**config.mk**
```make
export PLATFORM = asap7
export DESIGN_NAME = cacheline_burst_adaptor_flat
export DESIGN_NICKNAME = d
export VERILOG_FILES = /design/src/rtl/cacheline_burst_adaptor_if.sv /design/src/rtl/cacheline_burst_adaptor.sv /design/src/flat_wrapper.sv
export SDC_FILE = /design/constraint.sdc
export NUM_CORES = 1
export LEC_CHECK = 0
export BUFFER_PORTS_ARGS = -buffer_cell BUFx2_ASAP7_75t_R
export CAP_MARGIN = 30
export CORE_UTILIZATION = 55
export CORNER = BC
export DETAILED_ROUTE_END_ITERATION = 8
export GPL_TIMING_DRIVEN = 0
export PLACE_DENSITY = 0.88
export SLEW_MARGIN = 30
export SYNTH_ARGS = -nofsm -noshare
export SYNTH_HDL_FRONTEND = slang
export SYNTH_SLANG_ARGS = --single-unit
```
**constraint.sdc**
```tcl
# times in ps, capacitances in fF
create_clock -name clk -period 1512 [get_ports clk]
set_input_delay 75.6 -clock clk [delete_from_list [all_inputs] [get_ports clk]]
set_output_delay 75.6 -clock clk [all_outputs]
set_load 3 [all_outputs]
```
**src/rtl/cacheline_burst_adaptor_if.sv**
```systemverilog
// Bundles the L2-facing line port and the memory-facing burst port.
// The adaptor uses the slave view; whoever drives requests and serves
// bursts (the L2 side plus memory, or a testbench) uses the master view.
interface cacheline_burst_adaptor_if #(
    parameter int s_line  = 256,
    parameter int s_burst = 64
);
    // L2 cache physical-memory port
    logic               pmem_read;
    logic               pmem_write;
    logic [31:0]        pmem_address;
    logic [s_line-1:0]  pmem_wdata;
    logic [s_line-1:0]  pmem_rdata;
    logic               pmem_resp;

    // Board memory burst port
    logic               burst_read;
    logic               burst_write;
    logic [31:0]        burst_address;
    logic [s_burst-1:0] burst_wdata;
    logic [s_burst-1:0] burst_rdata;
    logic               burst_resp;

    modport slave (
        input  pmem_read, pmem_write, pmem_address, pmem_wdata,
        output pmem_rdata, pmem_resp,
        output burst_read, burst_write, burst_address, burst_wdata,
        input  burst_rdata, burst_resp
    );

    modport master (
        output pmem_read, pmem_write, pmem_address, pmem_wdata,
        input  pmem_rdata, pmem_resp,
        input  burst_read, burst_write, burst_address, burst_wdata,
        output burst_rdata, burst_resp
    );
endinterface

```
**src/rtl/cacheline_burst_adaptor.sv**
```systemverilog
// Turns one 256-bit line read/write from the L2 cache into a 4-beat 64-bit
// burst on board memory. A full line is buffered in each direction: the
// write line is captured at accept time, the read line is assembled beat by
// beat and then held on pmem_rdata until the next read overwrites it.
module cacheline_burst_adaptor #(
    parameter int s_offset = 5,
    parameter int s_line   = 256,
    parameter int s_burst  = 64
) (
    input  logic                      clk,
    input  logic                      rst,
    cacheline_burst_adaptor_if.slave  bus
);
    // Beat count is a consequence of the two widths, never set on its own.
    localparam int num_beats = s_line / s_burst;
    localparam int cnt_w     = $clog2(num_beats);
    localparam logic [cnt_w-1:0] last_beat = cnt_w'(num_beats - 1);

    typedef enum logic [1:0] {
        IDLE,
        READ,
        WRITE,
        DONE
    } state_t;

    state_t             state_q, state_d;
    logic [cnt_w-1:0]   cnt_q, cnt_d;
    logic [31:0]        addr_q, addr_d;
    logic [s_line-1:0]  wline_q, wline_d;
    logic [s_line-1:0]  rline_q, rline_d;

    logic [num_beats-1:0] rbeat_en;
    logic [s_burst-1:0]   wbeat [num_beats];

    // Per-beat views of the line buffers: write line split into beats for
    // the outgoing mux, read line updated one slice at a time.
    for (genvar gi = 0; gi < num_beats; gi++) begin : g_beat
        assign wbeat[gi] = wline_q[gi*s_burst +: s_burst];
        assign rline_d[gi*s_burst +: s_burst] =
            rbeat_en[gi] ? bus.burst_rdata : rline_q[gi*s_burst +: s_burst];
    end

    assign bus.pmem_rdata    = rline_q;
    assign bus.burst_address = addr_q;
    assign bus.burst_wdata   = wbeat[cnt_q];

    // State, beat counter and line buffers; reset aborts any burst silently.
    always_ff @(posedge clk or posedge rst) begin
        if (rst) begin
            state_q <= IDLE;
            cnt_q   <= '0;
            addr_q  <= '0;
            wline_q <= '0;
            rline_q <= '0;
        end else begin
            state_q <= state_d;
            cnt_q   <= cnt_d;
            addr_q  <= addr_d;
            wline_q <= wline_d;
            rline_q <= rline_d;
        end
    end

    // Next-state logic and Moore outputs; upstream inputs are only sampled
    // in IDLE so changes while busy have no effect.
    always_comb begin
        state_d         = state_q;
        cnt_d           = cnt_q;
        addr_d          = addr_q;
        wline_d         = wline_q;
        rbeat_en        = '0;
        bus.burst_read  = 1'b0;
        bus.burst_write = 1'b0;
        bus.pmem_resp   = 1'b0;

        unique case (state_q)
            IDLE: begin
                // Write takes priority if upstream illegally raises both.
                if (bus.pmem_write) begin
                    addr_d  = {bus.pmem_address[31:s_offset], s_offset'(0)};
                    wline_d = bus.pmem_wdata;
                    cnt_d   = '0;
                    state_d = WRITE;
                end else if (bus.pmem_read) begin
                    addr_d  = {bus.pmem_address[31:s_offset], s_offset'(0)};
                    cnt_d   = '0;
                    state_d = READ;
                end
            end
            READ: begin
                bus.burst_read = 1'b1;
                if (bus.burst_resp) begin
                    rbeat_en = num_beats'(1) << cnt_q;
                    if (cnt_q == last_beat) begin
                        cnt_d   = '0;
                        state_d = DONE;
                    end else begin
                        cnt_d = cnt_q + 1'b1;
                    end
                end
            end
            WRITE: begin
                bus.burst_write = 1'b1;
                if (bus.burst_resp) begin
                    if (cnt_q == last_beat) begin
                        cnt_d   = '0;
                        state_d = DONE;
                    end else begin
                        cnt_d = cnt_q + 1'b1;
                    end
                end
            end
            DONE: begin
                bus.pmem_resp = 1'b1;
                state_d       = IDLE;
            end
            default: state_d = IDLE;
        endcase
    end
endmodule

```
**src/flat_wrapper.sv**
```systemverilog
// flat-port wrapper written by rule: the top's interface ports become plain ports
module cacheline_burst_adaptor_flat 
#(
    parameter int s_offset = 5,
    parameter int s_line   = 256,
    parameter int s_burst  = 64
)
  (clk, rst, bus_pmem_read, bus_pmem_write, bus_pmem_address, bus_pmem_wdata, bus_pmem_rdata, bus_pmem_resp, bus_burst_read, bus_burst_write, bus_burst_address, bus_burst_wdata, bus_burst_rdata, bus_burst_resp);
  cacheline_burst_adaptor_if #(.s_line(s_line), .s_burst(s_burst)) bus_i ();
  input  logic clk;
  input  logic rst;
  input wire logic [$bits(bus_i.pmem_read)-1:0] bus_pmem_read;
  input wire logic [$bits(bus_i.pmem_write)-1:0] bus_pmem_write;
  input wire logic [$bits(bus_i.pmem_address)-1:0] bus_pmem_address;
  input wire logic [$bits(bus_i.pmem_wdata)-1:0] bus_pmem_wdata;
  output wire logic [$bits(bus_i.pmem_rdata)-1:0] bus_pmem_rdata;
  output wire logic [$bits(bus_i.pmem_resp)-1:0] bus_pmem_resp;
  output wire logic [$bits(bus_i.burst_read)-1:0] bus_burst_read;
  output wire logic [$bits(bus_i.burst_write)-1:0] bus_burst_write;
  output wire logic [$bits(bus_i.burst_address)-1:0] bus_burst_address;
  output wire logic [$bits(bus_i.burst_wdata)-1:0] bus_burst_wdata;
  input wire logic [$bits(bus_i.burst_rdata)-1:0] bus_burst_rdata;
  input wire logic [$bits(bus_i.burst_resp)-1:0] bus_burst_resp;
  assign bus_i.pmem_read = bus_pmem_read;
  assign bus_i.pmem_write = bus_pmem_write;
  assign bus_i.pmem_address = bus_pmem_address;
  assign bus_i.pmem_wdata = bus_pmem_wdata;
  assign bus_pmem_rdata = bus_i.pmem_rdata;
  assign bus_pmem_resp = bus_i.pmem_resp;
  assign bus_burst_read = bus_i.burst_read;
  assign bus_burst_write = bus_i.burst_write;
  assign bus_burst_address = bus_i.burst_address;
  assign bus_burst_wdata = bus_i.burst_wdata;
  assign bus_i.burst_rdata = bus_burst_rdata;
  assign bus_i.burst_resp = bus_burst_resp;
  cacheline_burst_adaptor #(.s_offset(s_offset), .s_line(s_line), .s_burst(s_burst)) u_core (.clk(clk), .rst(rst), .bus(bus_i));
endmodule
```
# After elaboration in Yosys (flattened, before gate mapping)
# Cells that the tools add are included.
dict set report word_totals {
  reg_bits 548
  input_bits 357
  out_inout_bits 355
  elab_cells 47
}
dict set report classes {
  add_sub_neg 1
  n_lt_le_gt_ge 1
  n_eq_ne 7
  shifts 1
  mux 20
  bitwise 1
  reduce_logical 8
}
# op count
set op_table {}
lappend op_table {{$bmux 64 s2} 1}
lappend op_table {{$mux 64} 2}
lappend op_table {{$mux 32} 2}
lappend op_table {{$mux 2} 8}
lappend op_table {{$mux 4} 2}
lappend op_table {{$eq 2x2->1 const B} 3}
lappend op_table {{$pmux 2 s3} 1}
lappend op_table {{$reduce_and 3->1} 2}
lappend op_table {{$ne 2x1->1 const B} 2}
lappend op_table {{$pmux 2 s2} 1}
lappend op_table {{$reduce_and 2->1} 2}
lappend op_table {{$reduce_bool 2->1} 2}
lappend op_table {{$shl 1x2->4 const A} 1}
lappend op_table {{$ge 3x3->1 const B} 1}
lappend op_table {{$mux 1} 3}
lappend op_table {{$ne 3x3->1 const B} 1}
lappend op_table {{$not 2->3} 1}
lappend op_table {{$add 2x1->2 const B} 1}
lappend op_table {{$eq 2x1->1 const B} 1}
lappend op_table {{$logic_not 2->1} 1}
lappend op_table {{$reduce_or 2->1} 1}

# Depth between registers and ports, before layout
# Gate-level depths: netlist of the first run.
dict set report logic_depth {
  word_depth 4
  ltp_mapped 6
  mapped_depth_nobuf 3
}

# Least setup slack after synthesis of the first run
# OpenSTA, ideal clock, no wires.
dict set report synth_timing {
  path_kind {register to output}
  from {reg u_core.cnt_q[0]}
  to {out bus_burst_wdata[10]}
  arrival_ps 153.6
  required_time_ps 1436.4
  setup_slack_ps 1282.8
  stages_incl_launch_ff 7
  n_path_buf 3
  cell_sequence {DFFASRHQNx1 > BUFx6f > BUFx4f > BUFx4f > NAND2x1 > OA211x2 > AO21x1}
}
dict set report synth_via {
  elab_chain_len 4
}
# item line_no
set synth_rtl {}
lappend synth_rtl {{start, declared} cacheline_burst_adaptor.sv:27} ;# logic [cnt_w-1:0] cnt_q, cnt_d;
lappend synth_rtl {{start signal, assigned} cacheline_burst_adaptor.sv:57} ;# cnt_q <= cnt_d;
lappend synth_rtl {{$not 2->3 (not written as such)} cacheline_burst_adaptor.sv:45} ;# assign bus.burst_wdata = wbeat[cnt_q];
lappend synth_rtl {{$bmux 64 s2} cacheline_burst_adaptor.sv:45}
lappend synth_rtl {{$mux 64 (not written as such) (2 in series)} cacheline_burst_adaptor.sv:45}
lappend synth_rtl {{end, declared} flat_wrapper.sv:21} ;# output wire logic [$bits(bus_i.burst_wdata)-1:0] bus_burst_wdata;
# Every way passes these cells. The select of a mux whose other input is x is not followed.

# Worst setup path in the final report of the first run
dict set report layout_timing {
  from {reg u_core.cnt_q[1]}
  to {out bus_burst_wdata[58]}
}
# The elaborated chain is that of the path after synthesis.

==> metrics.cfg, run 1 <==
[detailed_routing]
drt_first_pass_iters=4
ant_nets=0
wl_per_cell_microns=2.71
routed_via_density=7.49
routed_wl_mm=11.2
drc=0
vias=30900
drt_iter0_drc=726

[placed_design]
place_area_sq_um=473
globalplace.congestion=0.616
io_buffers=701
dp_hpwl_mm=8.99
dpl.cell_count=4073

[yosys]
ys.flop_type=DFFASRHQNx1
yosysUniqueCellTypes=32
synth.cell_area_sq_um=387
ys_ff_latch=543
synth_area_per_cell_sq_um=0.151
synthArstFlopShare_pct=100
netlist_instances=2570
ys_seq_area_share_pct=53.2
yosysWarnings=1

[clocking]
clk_pin_slew_worst_paths_ps=18
cts_resized=0
clk_latency_ps=77
cts_setup_buffers=0
h-tree-depth=1
cts_made_buffers=28
ctsHoldBuffers=0
clock_sinks=543
clockRootBuffer=BUFx8
clockBufferDepth=3
cts_tree=built

[sta]
finClkSkew_ps=9.18
min_period_ps=360
setup_tns_ps=0
fin_crit_sh_pct=23.8
rsz0062_at_grt=false
worst_pin_slew_ps=83.4
fmax_mhz=2770
hold_violations=0
drv_slew=0
relSlewSlack_pct=73.9
setup_violations=0

[critical_path]
cp.required_ps=1436
path_class=register to output port
worstSetupStartpointType=register
cp.arrival_ps=285
crit_fanout=10
cp-end-kind=output port

[floorplan]
dieArea_sq_um=814
die_w_microns=28.5
start_util_pct=55.9
rows=97
die_h_microns=28.5
io_pins=712
core-area_sq_um=693

[power_and_ir_drop]
powerDensity_nw_per_um2=5960
vdd_drop_max_uv=2690
power.leakage_nw=247

[cells_and_area]
fin_util_pct=70.0
drive_gt1_share_pct=44.4
finalInstanceArea_sq_um=485
nNetsFinal=4217
synthToLayoutAreaGrowth_pct=25.3
fin_cells=4124
antenna_cells=0

[outcome]
status=finished clean

[global_routing]
grt_start_max_net_pins=46
grt_pass1_wl_mm=16.5
grt.total_usage_pct=16.1
overflow=0
grt_pass1_vias=27700

[run]
maxCapViolCount=0

[hold_path]
holdCritPathClass=input pin to register

## metrics by stage
| stage | hold slack (ps) | setup slack [ps] | total power (W) |
|---|---|---|---|
| floorplan | 45.8 | 390 | 0.00214 |
| global placement | 46.7 | 140 | 0.00251 |
| detailed placement | 46.8 | 1237 | 0.00250 |
| CTS | 4.07 | 1151 | 0.00289 |
| global route | 4.40 | 1142 | 0.00297 |
| finish | 8.72 | 1152 | 0.00289 |
## report_power, final
part           total [W]  internal, W  switching (W)
logic            0.00153     0.000719       0.000806
clock network   0.000395     0.000202       0.000192
registers       0.000971     0.000840       0.000131
total            0.00289      0.00176        0.00113
## synthesized netlist by cell type, types with 2 or more instances
cell / count / share of area [%]
BUFx3: 17 / 0.38
OR2x2: 92 / 2.1
BUFx6f: 40 / 1.5
AND5x2: 4 / 0.30
INVx1: 352 / 4.0
OR5x1: 192 / 5.8
OA21x2: 539 / 14
AO21x1: 68 / 1.5
OAI21x1: 64 / 1.9
AND2x2: 2 / 0.045
OR4x1: 65 / 1.7
OA211x2: 65 / 2.0
NAND2x1: 322 / 7.3
AND3x1: 2 / 0.045
BUFx4f: 6 / 0.18
BUFx4: 2 / 0.053
BUFx2: 180 / 3.4
DFFASRHQNx1: 543 / 53
INVx3: 2 / 0.038
## per-layer routing
metal  vias to the layer above  routed length (microns)  GRT usage [%]
M2                       16600                     3070           34.5
M4                         461                     2200           8.38
M5                           6                      558           4.39
M3                        3156                     5350           32.3
M6                           0                        1              0
M1                       10700                        -              -
M7                           -                        0              0
## registers in the layout, summed over array words and instances (netlist names)
register / cells
u_core.wline_q: 256
u_core.bus.burst_address: 27
u_core.cnt_q: 2
u_core.bus.pmem_rdata: 256
u_core.state_q: 2
## cell type report
cell class | count | area (sq um)
clock buffer | 42 | 10.7
multi-input combinational | 1425 | 144
fill | 3426 | 208
inverter | 355 | 15.6
tap | 243 | 7.09
clock inverter | 9 | 0.919
tie | 548 | 24.0
sequential | 543 | 206
buffer | 245 | 21.3
timing repair buffer | 714 | 55.3
## cell usage in the layout, fill, tap and decap left out, types with 3 or more instances in the layout
cell type	Yosys	routed
INVx5	0	4
BUFx2	180	887
OR5x1	192	192
BUFx8	0	7
BUFx12	0	3
DFFASRHQNx1	543	543
AO21x1	68	68
NAND2x1	322	322
BUFx4f	6	6
BUFx3	17	17
INVx1	352	351
INVx3	2	5
AND5x2	4	4
OR4x1	65	65
BUFx16f	0	39
OA211x2	65	65
TIEHIx1	1	543
TIELOx1	1	5
OAI21x1	64	64
OR2x2	92	92
OA21x2	539	539
BUFx6f	40	40
## critical path: stages, from the launching register on
cell and delay [ps]:
DFFASRHQNx1 43, BUFx6f 19, BUFx2 25, BUFx2 34
BUFx2 34, AO21x1 24, BUFx2 18
## path summary, 6_finish.rpt
kind,end,start,cells past startpoint,slack (ps)
worst max register to register,u_core.wline_q[174]$_DFFE_PP0P_,u_core.state_q[1]$_DFFE_PP0P_,6,1313
worst min register to register,u_core.wline_q[70]$_DFFE_PP0P_,u_core.wline_q[70]$_DFFE_PP0P_,2,47
worst min-delay path,u_core.wline_q[5]$_DFFE_PP0P_,bus_pmem_wdata[5],2,9
worst max-delay path,bus_burst_wdata[58],u_core.cnt_q[1]$_DFFE_PP0P_,6,1152
max in group asynchronous,u_core.wline_q[67]$_DFFE_PP0P_,rst,5,1352
min in group asynchronous,u_core.wline_q[161]$_DFFE_PP0P_,rst,2,13
## logic make-up (layout without fill, tap and decap cells)
family	after synthesis	count (layout)	share of synthesized area [%]
buffers and inverters	600	1365	9.54
DFF	543	543	53.2
AOI/OAI and AO/OA	739	739	19.8
and+or+nand+nor	684	684	17.4
other	2	548	0.0226
xor gates and xnor gates	2	2	0.0828
Note: power is estimated with default switching activity, not from simulation.
==> run 2: changes to the inputs <==
- CORE_UTILIZATION: 55 -> 50
- PLACE_DENSITY: 0.88 -> 0.85
- clock period: 1512 -> 320 ps (I/O delays scaled with it)
==> metrics.cfg, run 2 (same netlist as run 1, synthesis figures left out) <==
[critical_path]
worstSetupStartpointType=register  ; unchanged
crit_slowest_cell=DFFASRHQNx1  ; unchanged
cp.arrival_ps=295  ; was 285 ps
cp_num_buf_inv=4  ; was 5
crit_path_max_incr_delay_ps=49  ; was 43 ps
path_delay_family=buffers and inverters  ; unchanged
cp_cell_sequence=BUFx6f > BUFx2 > BUFx2 > OA211x2 > AO21x1 > BUFx2  ; was BUFx6f > BUFx2 > BUFx2 > BUFx2 > AO21x1 > BUFx2
path_class=register to output port  ; unchanged
cp-end-kind=output port  ; unchanged
cp.required_ps=304  ; was 1436 ps
crit_fanout=10  ; unchanged
cpMostUsedCell=BUFx2  ; unchanged

[outcome]
violations=hold timing
status=finished, violations left  ; was finished clean

[power_and_ir_drop]
power.leakage_nw=321  ; was 247 nW
intPower_w=0.00927  ; was 0.00176 W
p_sw_share_pct=41.0  ; was 39.1%
p_seq_share_pct=30.1  ; was 33.6%
vdd_drop_max_uv=12200  ; was 2690 uV
clockPowerShare_pct=12.5  ; was 13.7%
p_sw_w=0.00645  ; was 0.00113 W
pwr-share-comb_pct=57.3  ; was 52.8%
powerDensity_nw_per_um2=26200  ; was 5960 nW/um^2

[cells_and_area]
multiInputGateArea_sq_um=144  ; unchanged
fin_util_pct=78.5  ; was 70.0%
synthToLayoutAreaGrowth_pct=55.0  ; was 25.3%
layout_commonest_cell=BUFx2  ; unchanged
final-seq-area_sq_um=206  ; unchanged
final_cell_mix=BUFx2 (2470), DFFASRHQNx1 (543), TIEHIx1 (543)  ; was BUFx2 (887), DFFASRHQNx1 (543), TIEHIx1 (543)
nNetsFinal=5797  ; was 4217
antenna_cells=0  ; unchanged
fillers=2230  ; was 3426
drive_gt1_share_pct=60.5  ; was 44.4%
finalInstanceArea_sq_um=600  ; was 485 sq um

[floorplan]
die_w_microns=29.8  ; was 28.5 microns
die_h_microns=29.8  ; was 28.5 microns
start_util_pct=50.7  ; was 55.9%
rows=102  ; was 97
dieArea_sq_um=890  ; was 814 sq um
io_pins=712  ; unchanged
core-area_sq_um=764  ; was 693 sq um

[detailed_routing]
ant_nets=0  ; unchanged
routed_wl_mm=17.6  ; was 11.2 mm
vias=44700  ; was 30900
wl_per_cell_microns=3.08  ; was 2.71 microns
routed_via_density=7.82  ; was 7.49
drt_first_pass_iters=6  ; was 4
drc=0  ; unchanged
drt_iter0_drc=1332  ; was 726

[clocking]
cts_made_buffers=29  ; was 28
cts_setup_buffers=0  ; unchanged
cts_tree=built  ; unchanged
clockRootBuffer=BUFx8  ; unchanged
clock_sinks=543  ; unchanged
h-tree-depth=1  ; unchanged
clockBufferDepth=3  ; unchanged
clk_latency_ps=78  ; was 77 ps
clk_pin_slew_worst_paths_ps=18  ; about the same

[sta]
min_period_ps=311
drv_slew=0  ; unchanged
rsz0062_at_grt=false  ; unchanged
hold_violations=4  ; was 0
worst_pin_slew_ps=271  ; was 83.4 ps
fmax_mhz=3220
relSlewSlack_pct=15.2  ; was 73.9%
finClkSkew_ps=7.19  ; was 9.18 ps
fin_crit_sh_pct=97.1
setup_violations=0  ; unchanged
timing.hold.ws_ps=-2.24  ; was 8.72 ps

[global_routing]
grt.total_usage_pct=18.2  ; was 16.1%
overflow=0  ; unchanged
grt_pass1_wl_mm=20.2  ; was 16.5 mm
grt_pass1_vias=33900  ; was 27700
grt_start_max_net_pins=119  ; was 46

[run]
maxCapViolCount=0  ; unchanged

[placed_design]
io_buffers=701  ; unchanged
dp_hpwl_mm=8.98  ; was 8.99 mm
globalplace.congestion=0.603  ; was 0.616
place_area_sq_um=471  ; was 473 sq um

[hold_path]
holdCritPathClass=input pin to register  ; unchanged

==> run 2: final timing paths <==
check	slack, ps	start	endpoint	depth (start not counted)
setup reg to reg	98	u_core.state_q[0]$_DFFE_PP0P_	u_core.wline_q[28]$_DFFE_PP0P_	7
min in group asynchronous	6	rst	u_core.bus.pmem_rdata[8]$_DFFE_PP0P_	6
hold / removal	-2	bus_pmem_wdata[222]	u_core.wline_q[222]$_DFFE_PP0P_	6
hold reg to reg	49	u_core.bus.pmem_rdata[162]$_DFFE_PP0P_	u_core.bus.pmem_rdata[162]$_DFFE_PP0P_	2
max in group asynchronous	143	rst	u_core.bus.pmem_rdata[239]$_DFFE_PP0P_	8
setup / recovery	9	u_core.cnt_q[0]$_DFFE_PP0P_	bus_burst_wdata[16]	6
==> run 2: power by group through the flow <==
stage               Clock [W]  Sequential [W]  Combinational (W)
detailed placement          0         0.00464            0.00716
floorplan                   0         0.00461            0.00539
global route          0.00200         0.00474            0.00910
finish                0.00197         0.00474            0.00901
global placement            0         0.00467            0.00709
CTS                   0.00192         0.00459            0.00813
==> run 2: layout make-up <==
class	instances	area share, %
clock buffers	42	1.84
tie cells	548	3.99
repair buffers	2293	28.1
well taps	256	1.24
plain buffers	245	3.56
flip-flops and latches	543	34.3
multi-input cells	1425	24.1
inverters	355	2.63
clock inverters	11	0.241
==> run 2: worst reg2reg max path: cells and delay by family, from the launching register on <==
kind / cells / stage delay (ps)
buffers and inverters: 4 / 106
AOI/OAI and AO/OA: 1 / 19
and+or+nand+nor: 2 / 36
DFF: 1 / 43
==> run 2: timing repair <==
item,in CTS,in global routing
setup endpoints to repair,0,2
gates resized for setup,0,1
hold buffers,828,758
endpoints found under the hold margin,666,657
==> run 2: metal layers <==
layer	up-vias	track usage (%)	wire [microns]
M4	1388	7.64	3790
M7	-	0.0871	34
M1	13900	-	-
M3	7423	39.0	8310
M2	21900	36.4	3930
M5	106	6.28	1470
M6	16	0.173	57
==> run 2: stage by stage <==
| stage | power [W] | std cells | worst slack (ps) | TNS (ps) |
|---|---|---|---|---|
| after detailed placement | 0.0118 | 4077 | 94.8 | 0 |
| after global placement | 0.0118 | 4073 | -73.4 | -23671 |
| final | 0.0157 | 5718 | 9.23 | 0 |
| after global routing | 0.0158 | 5718 | 2.28 | 0 |
| after CTS | 0.0146 | 4958 | 7.88 | 0 |
| after floorplan | 0.0100 | 3116 | 46.4 | 0 |
==> run 3: changes to the inputs <==
- ABC_AREA: unset -> 1
- CORE_MARGIN: unset -> 1
==> metrics.cfg, run 3 <==
[sta]
min_period_ps=324  ; was 311 ps
drv_slew=0  ; unchanged
rsz0062_at_grt=true  ; was false
setup_violations=8  ; was 0
worst_pin_slew_ps=313  ; was 271 ps
finClkSkew_ps=6.47  ; was 7.19 ps
fin_crit_sh_pct=101  ; was 97.1%
relSlewSlack_pct=2.15  ; was 15.2%
hold_violations=1  ; was 4
final.setup.worst_slack_ps=-3.96  ; was 9.23 ps
timing.hold.ws_ps=-1.17  ; was -2.24 ps
fmax_mhz=3090  ; was 3220 MHz

[hold_path]
holdCritPathClass=input pin to register  ; unchanged
min_to=u_core.wline_q[150]$_DFFE_PP0P_  ; was u_core.wline_q[222]$_DFFE_PP0P_
min-delay-start=bus_pmem_wdata[150]  ; was bus_pmem_wdata[222]
hold_depth=6  ; unchanged

[critical_path]
crit_slowest_cell=DFFASRHQNx1  ; unchanged
cpMostUsedCell=BUFx2  ; unchanged
cp_num_buf_inv=4  ; unchanged
cp.required_ps=304  ; about the same
crit_path_max_incr_delay_ps=55  ; was 49 ps
reg2reg_slack_ps=53  ; was 98 ps
timing.rr.start=u_core.state_q[0]$_DFFE_PP0P_  ; unchanged
cp.arrival_ps=308  ; was 295 ps
path_delay_family=buffers and inverters  ; unchanged
crit_fanout=10  ; unchanged
cp_cell_sequence=INVx1 > NOR2x1 > BUFx3 > BUFx2 > AOI22x1 > NAND2x1 > BUFx2  ; was BUFx6f > BUFx2 > BUFx2 > OA211x2 > AO21x1 > BUFx2
worstSetupStartpointType=register  ; unchanged
cp-end-kind=output port  ; unchanged
path_class=register to output port  ; unchanged
rr_worst_depth=9  ; was 7
r2r_end=u_core.bus.pmem_rdata[156]$_DFFE_PP0P_  ; was u_core.wline_q[28]$_DFFE_PP0P_

[yosys]
synth_area_per_cell_sq_um=0.141  ; was 0.151 sq um
synth.cell_area_sq_um=398  ; was 387 sq um
synthArstFlopShare_pct=100  ; unchanged
synth.area.top_cells=DFFASRHQNx1 (52%), NOR2x1 (12%), OA21x2 (8.2%), NAND2x1 (7.3%), INVx1 (6.0%)  ; was DFFASRHQNx1 (53%), OA21x2 (14%), NAND2x1 (7.3%), OR5x1 (5.8%), INVx1 (4.0%)
ys.flop_type=DFFASRHQNx1  ; unchanged
synth_top_area_share_pct=51.7  ; was 53.2%
yosysWarnings=1  ; unchanged
ys_ff_latch=543  ; unchanged
netlist_instances=2833  ; was 2570
yosysMostFrequentCell=INVx1  ; was DFFASRHQNx1
yosysUniqueCellTypes=21  ; was 32
ys_seq_area_share_pct=51.7  ; was 53.2%
synth_top_cell_by_area=DFFASRHQNx1  ; unchanged
synth_commonest_cells=INVx1 (548), NOR2x1 (546), DFFASRHQNx1 (543), NAND2x1 (331), OA21x2 (320)  ; was DFFASRHQNx1 (543), OA21x2 (539), INVx1 (352), NAND2x1 (322), OR5x1 (192)

[detailed_routing]
routed_via_density=7.34  ; was 7.82
drt_iter0_drc=1390  ; was 1332
vias=45400  ; was 44700
wl_per_cell_microns=3.02  ; was 3.08 microns
drt_first_pass_iters=5  ; was 6
routed_wl_mm=18.6  ; was 17.6 mm
ant_nets=0  ; unchanged
drc=0  ; unchanged

[cells_and_area]
drive_gt1_share_pct=51.5  ; was 60.5%
nNetsFinal=6258  ; was 5797
fin_util_pct=79.1  ; was 78.5%
layout_commonest_cell=BUFx2  ; unchanged
synthToLayoutAreaGrowth_pct=57.1  ; was 55.0%
fillers=2282  ; was 2230
antenna_cells=0  ; unchanged
final_cell_mix=BUFx2 (2634), INVx1 (547), NOR2x1 (546)  ; was BUFx2 (2470), DFFASRHQNx1 (543), TIEHIx1 (543)
finalInstanceArea_sq_um=626  ; was 600 sq um

[clocking]
clk_pin_slew_worst_paths_ps=24  ; was 18 ps
h-tree-depth=1  ; unchanged
clock_sinks=543  ; unchanged
clk_latency_ps=77  ; was 78 ps
cts_made_buffers=28  ; was 29
clockRootBuffer=BUFx8  ; unchanged
clockBufferDepth=3  ; unchanged
cts_tree=built  ; unchanged

[floorplan]
io_pins=712  ; unchanged
start_util_pct=50.3  ; was 50.7%
rows=104  ; was 102
die_w_microns=30.2  ; was 29.8 microns
core-area_sq_um=792  ; was 764 sq um
dieArea_sq_um=914  ; was 890 sq um
die_h_microns=30.2  ; was 29.8 microns

[global_routing]
grt_pass1_vias=33300  ; was 33900
grt.total_usage_pct=17.5  ; was 18.2%
overflow=0  ; unchanged
grt_pass1_wl_mm=20.0  ; was 20.2 mm
grt_start_max_net_pins=134  ; was 119

[placed_design]
io_buffers=701  ; unchanged
place_ws_ps=72.7  ; was 94.8 ps
globalplace.congestion=0.606  ; was 0.603
dp_hpwl_mm=8.77  ; was 8.98 mm
place_area_sq_um=483  ; was 471 sq um

[power_and_ir_drop]
vdd_drop_max_uv=9250  ; was 12200 uV
power.leakage_nw=315  ; was 321 nW
powerDensity_nw_per_um2=28300  ; was 26200 nW/um^2

[outcome]
status=finished, violations left  ; unchanged
violations=hold timing, setup timing  ; was hold timing

[run]
maxCapViolCount=0  ; unchanged

==> run 3: changes by cell type after synthesis, sizes merged, moves of 92 or more <==
| cell | change |
|---|---|
| AOI21 | +194 |
| AOI22 | +128 |
| INV | +194 |
| NOR2 | +546 |
| OA21 | -219 |
| OR2 | -92 |
| OR5 | -192 |
==> run 3: cells by family (layout without fill, tap and decap cells) <==
group	Yosys count	count (layout)	synth area share (%)
simple gates	888	888	19.6
buf+inv	725	3268	9.32
compound gates	673	673	19.3
flops	543	543	51.7
other cells	2	548	0.0220
xor+xnor	2	2	0.0805
==> run 3: area by class of cell <==
cell class	count	area [sq um]	area share, %
Sequential cell	543	206	32.9
Clock buffer	45	11.3	1.81
Tap cell	261	7.61	1.22
Timing Repair Buffer	2493	184	29.4
Multi-Input combinational cell	1563	155	24.8
Clock inverter	6	0.452	0.0722
Tie cell	548	24.0	3.83
Inverter	549	24.2	3.87
Buffer	175	13.2	2.11
==> run 3: what timing repair did <==
| item | CTS | global route |
|---|---|---|
| hold endpoints to repair | 690 | 479 |
| endpoints found under the setup margin | 64 | 56 |
| hold buffers | 882 | 900 |
| setup buffers | 0 | 2 |
==> run 3: report_power, final <==
group | internal (W) | switching [W] | leakage (nW) | total [W]
clock network | 0.00100 | 0.000954 | 11.4 | 0.00196
registers | 0.00453 | 0.000895 | 66.7 | 0.00543
logic | 0.00439 | 0.00596 | 237 | 0.0104
==> run 3: worst min-delay path, cell delays in order <==
cell	delay (ps)
BUFx2	10
BUFx2	12
BUFx2	13
BUFx2	14
OA21x2	17
BUFx2	13
==> run 3: metal layers <==
| layer | wire (microns) | up-vias | GRT usage (%) |
|---|---|---|---|
| M6 | 41 | 4 | 0 |
| M5 | 1950 | 74 | 5.40 |
| M2 | 4090 | 22200 | 36.1 |
| M7 | 1 | - | 0 |
| M3 | 8890 | 7222 | 36.8 |
| M4 | 3670 | 1696 | 7.87 |
| M1 | - | 14200 | - |
==> run 3: stage by stage <==
stage / setup TNS, ps / total power [W] / instances
after detailed placement: 0 / 0.0135 / 4346
final: -12.6 / 0.0177 / 6183
after CTS: 0 / 0.0162 / 5278
after floorplan: 0 / 0.0114 / 3379
after global routing: -184 / 0.0179 / 6183
after global placement: -31127 / 0.0134 / 4341
==> run 3: worst max-delay path by stage <==
stage / cells after the start / start / end
after floorplan: 1 / rst / u_core.bus.burst_address[10]$_DFFE_PP0P_
after global placement: 2 / rst / u_core.wline_q[0]$_DFFE_PP0P_
after detailed placement: 7 / u_core.cnt_q[1]$_DFFE_PP0P_ / bus_burst_wdata[14]
after CTS: 7 / u_core.cnt_q[1]$_DFFE_PP0P_ / bus_burst_wdata[16]
after global routing: 7 / u_core.cnt_q[1]$_DFFE_PP0P_ / bus_burst_wdata[1]
final: 7 / u_core.cnt_q[1]$_DFFE_PP0P_ / bus_burst_wdata[46]
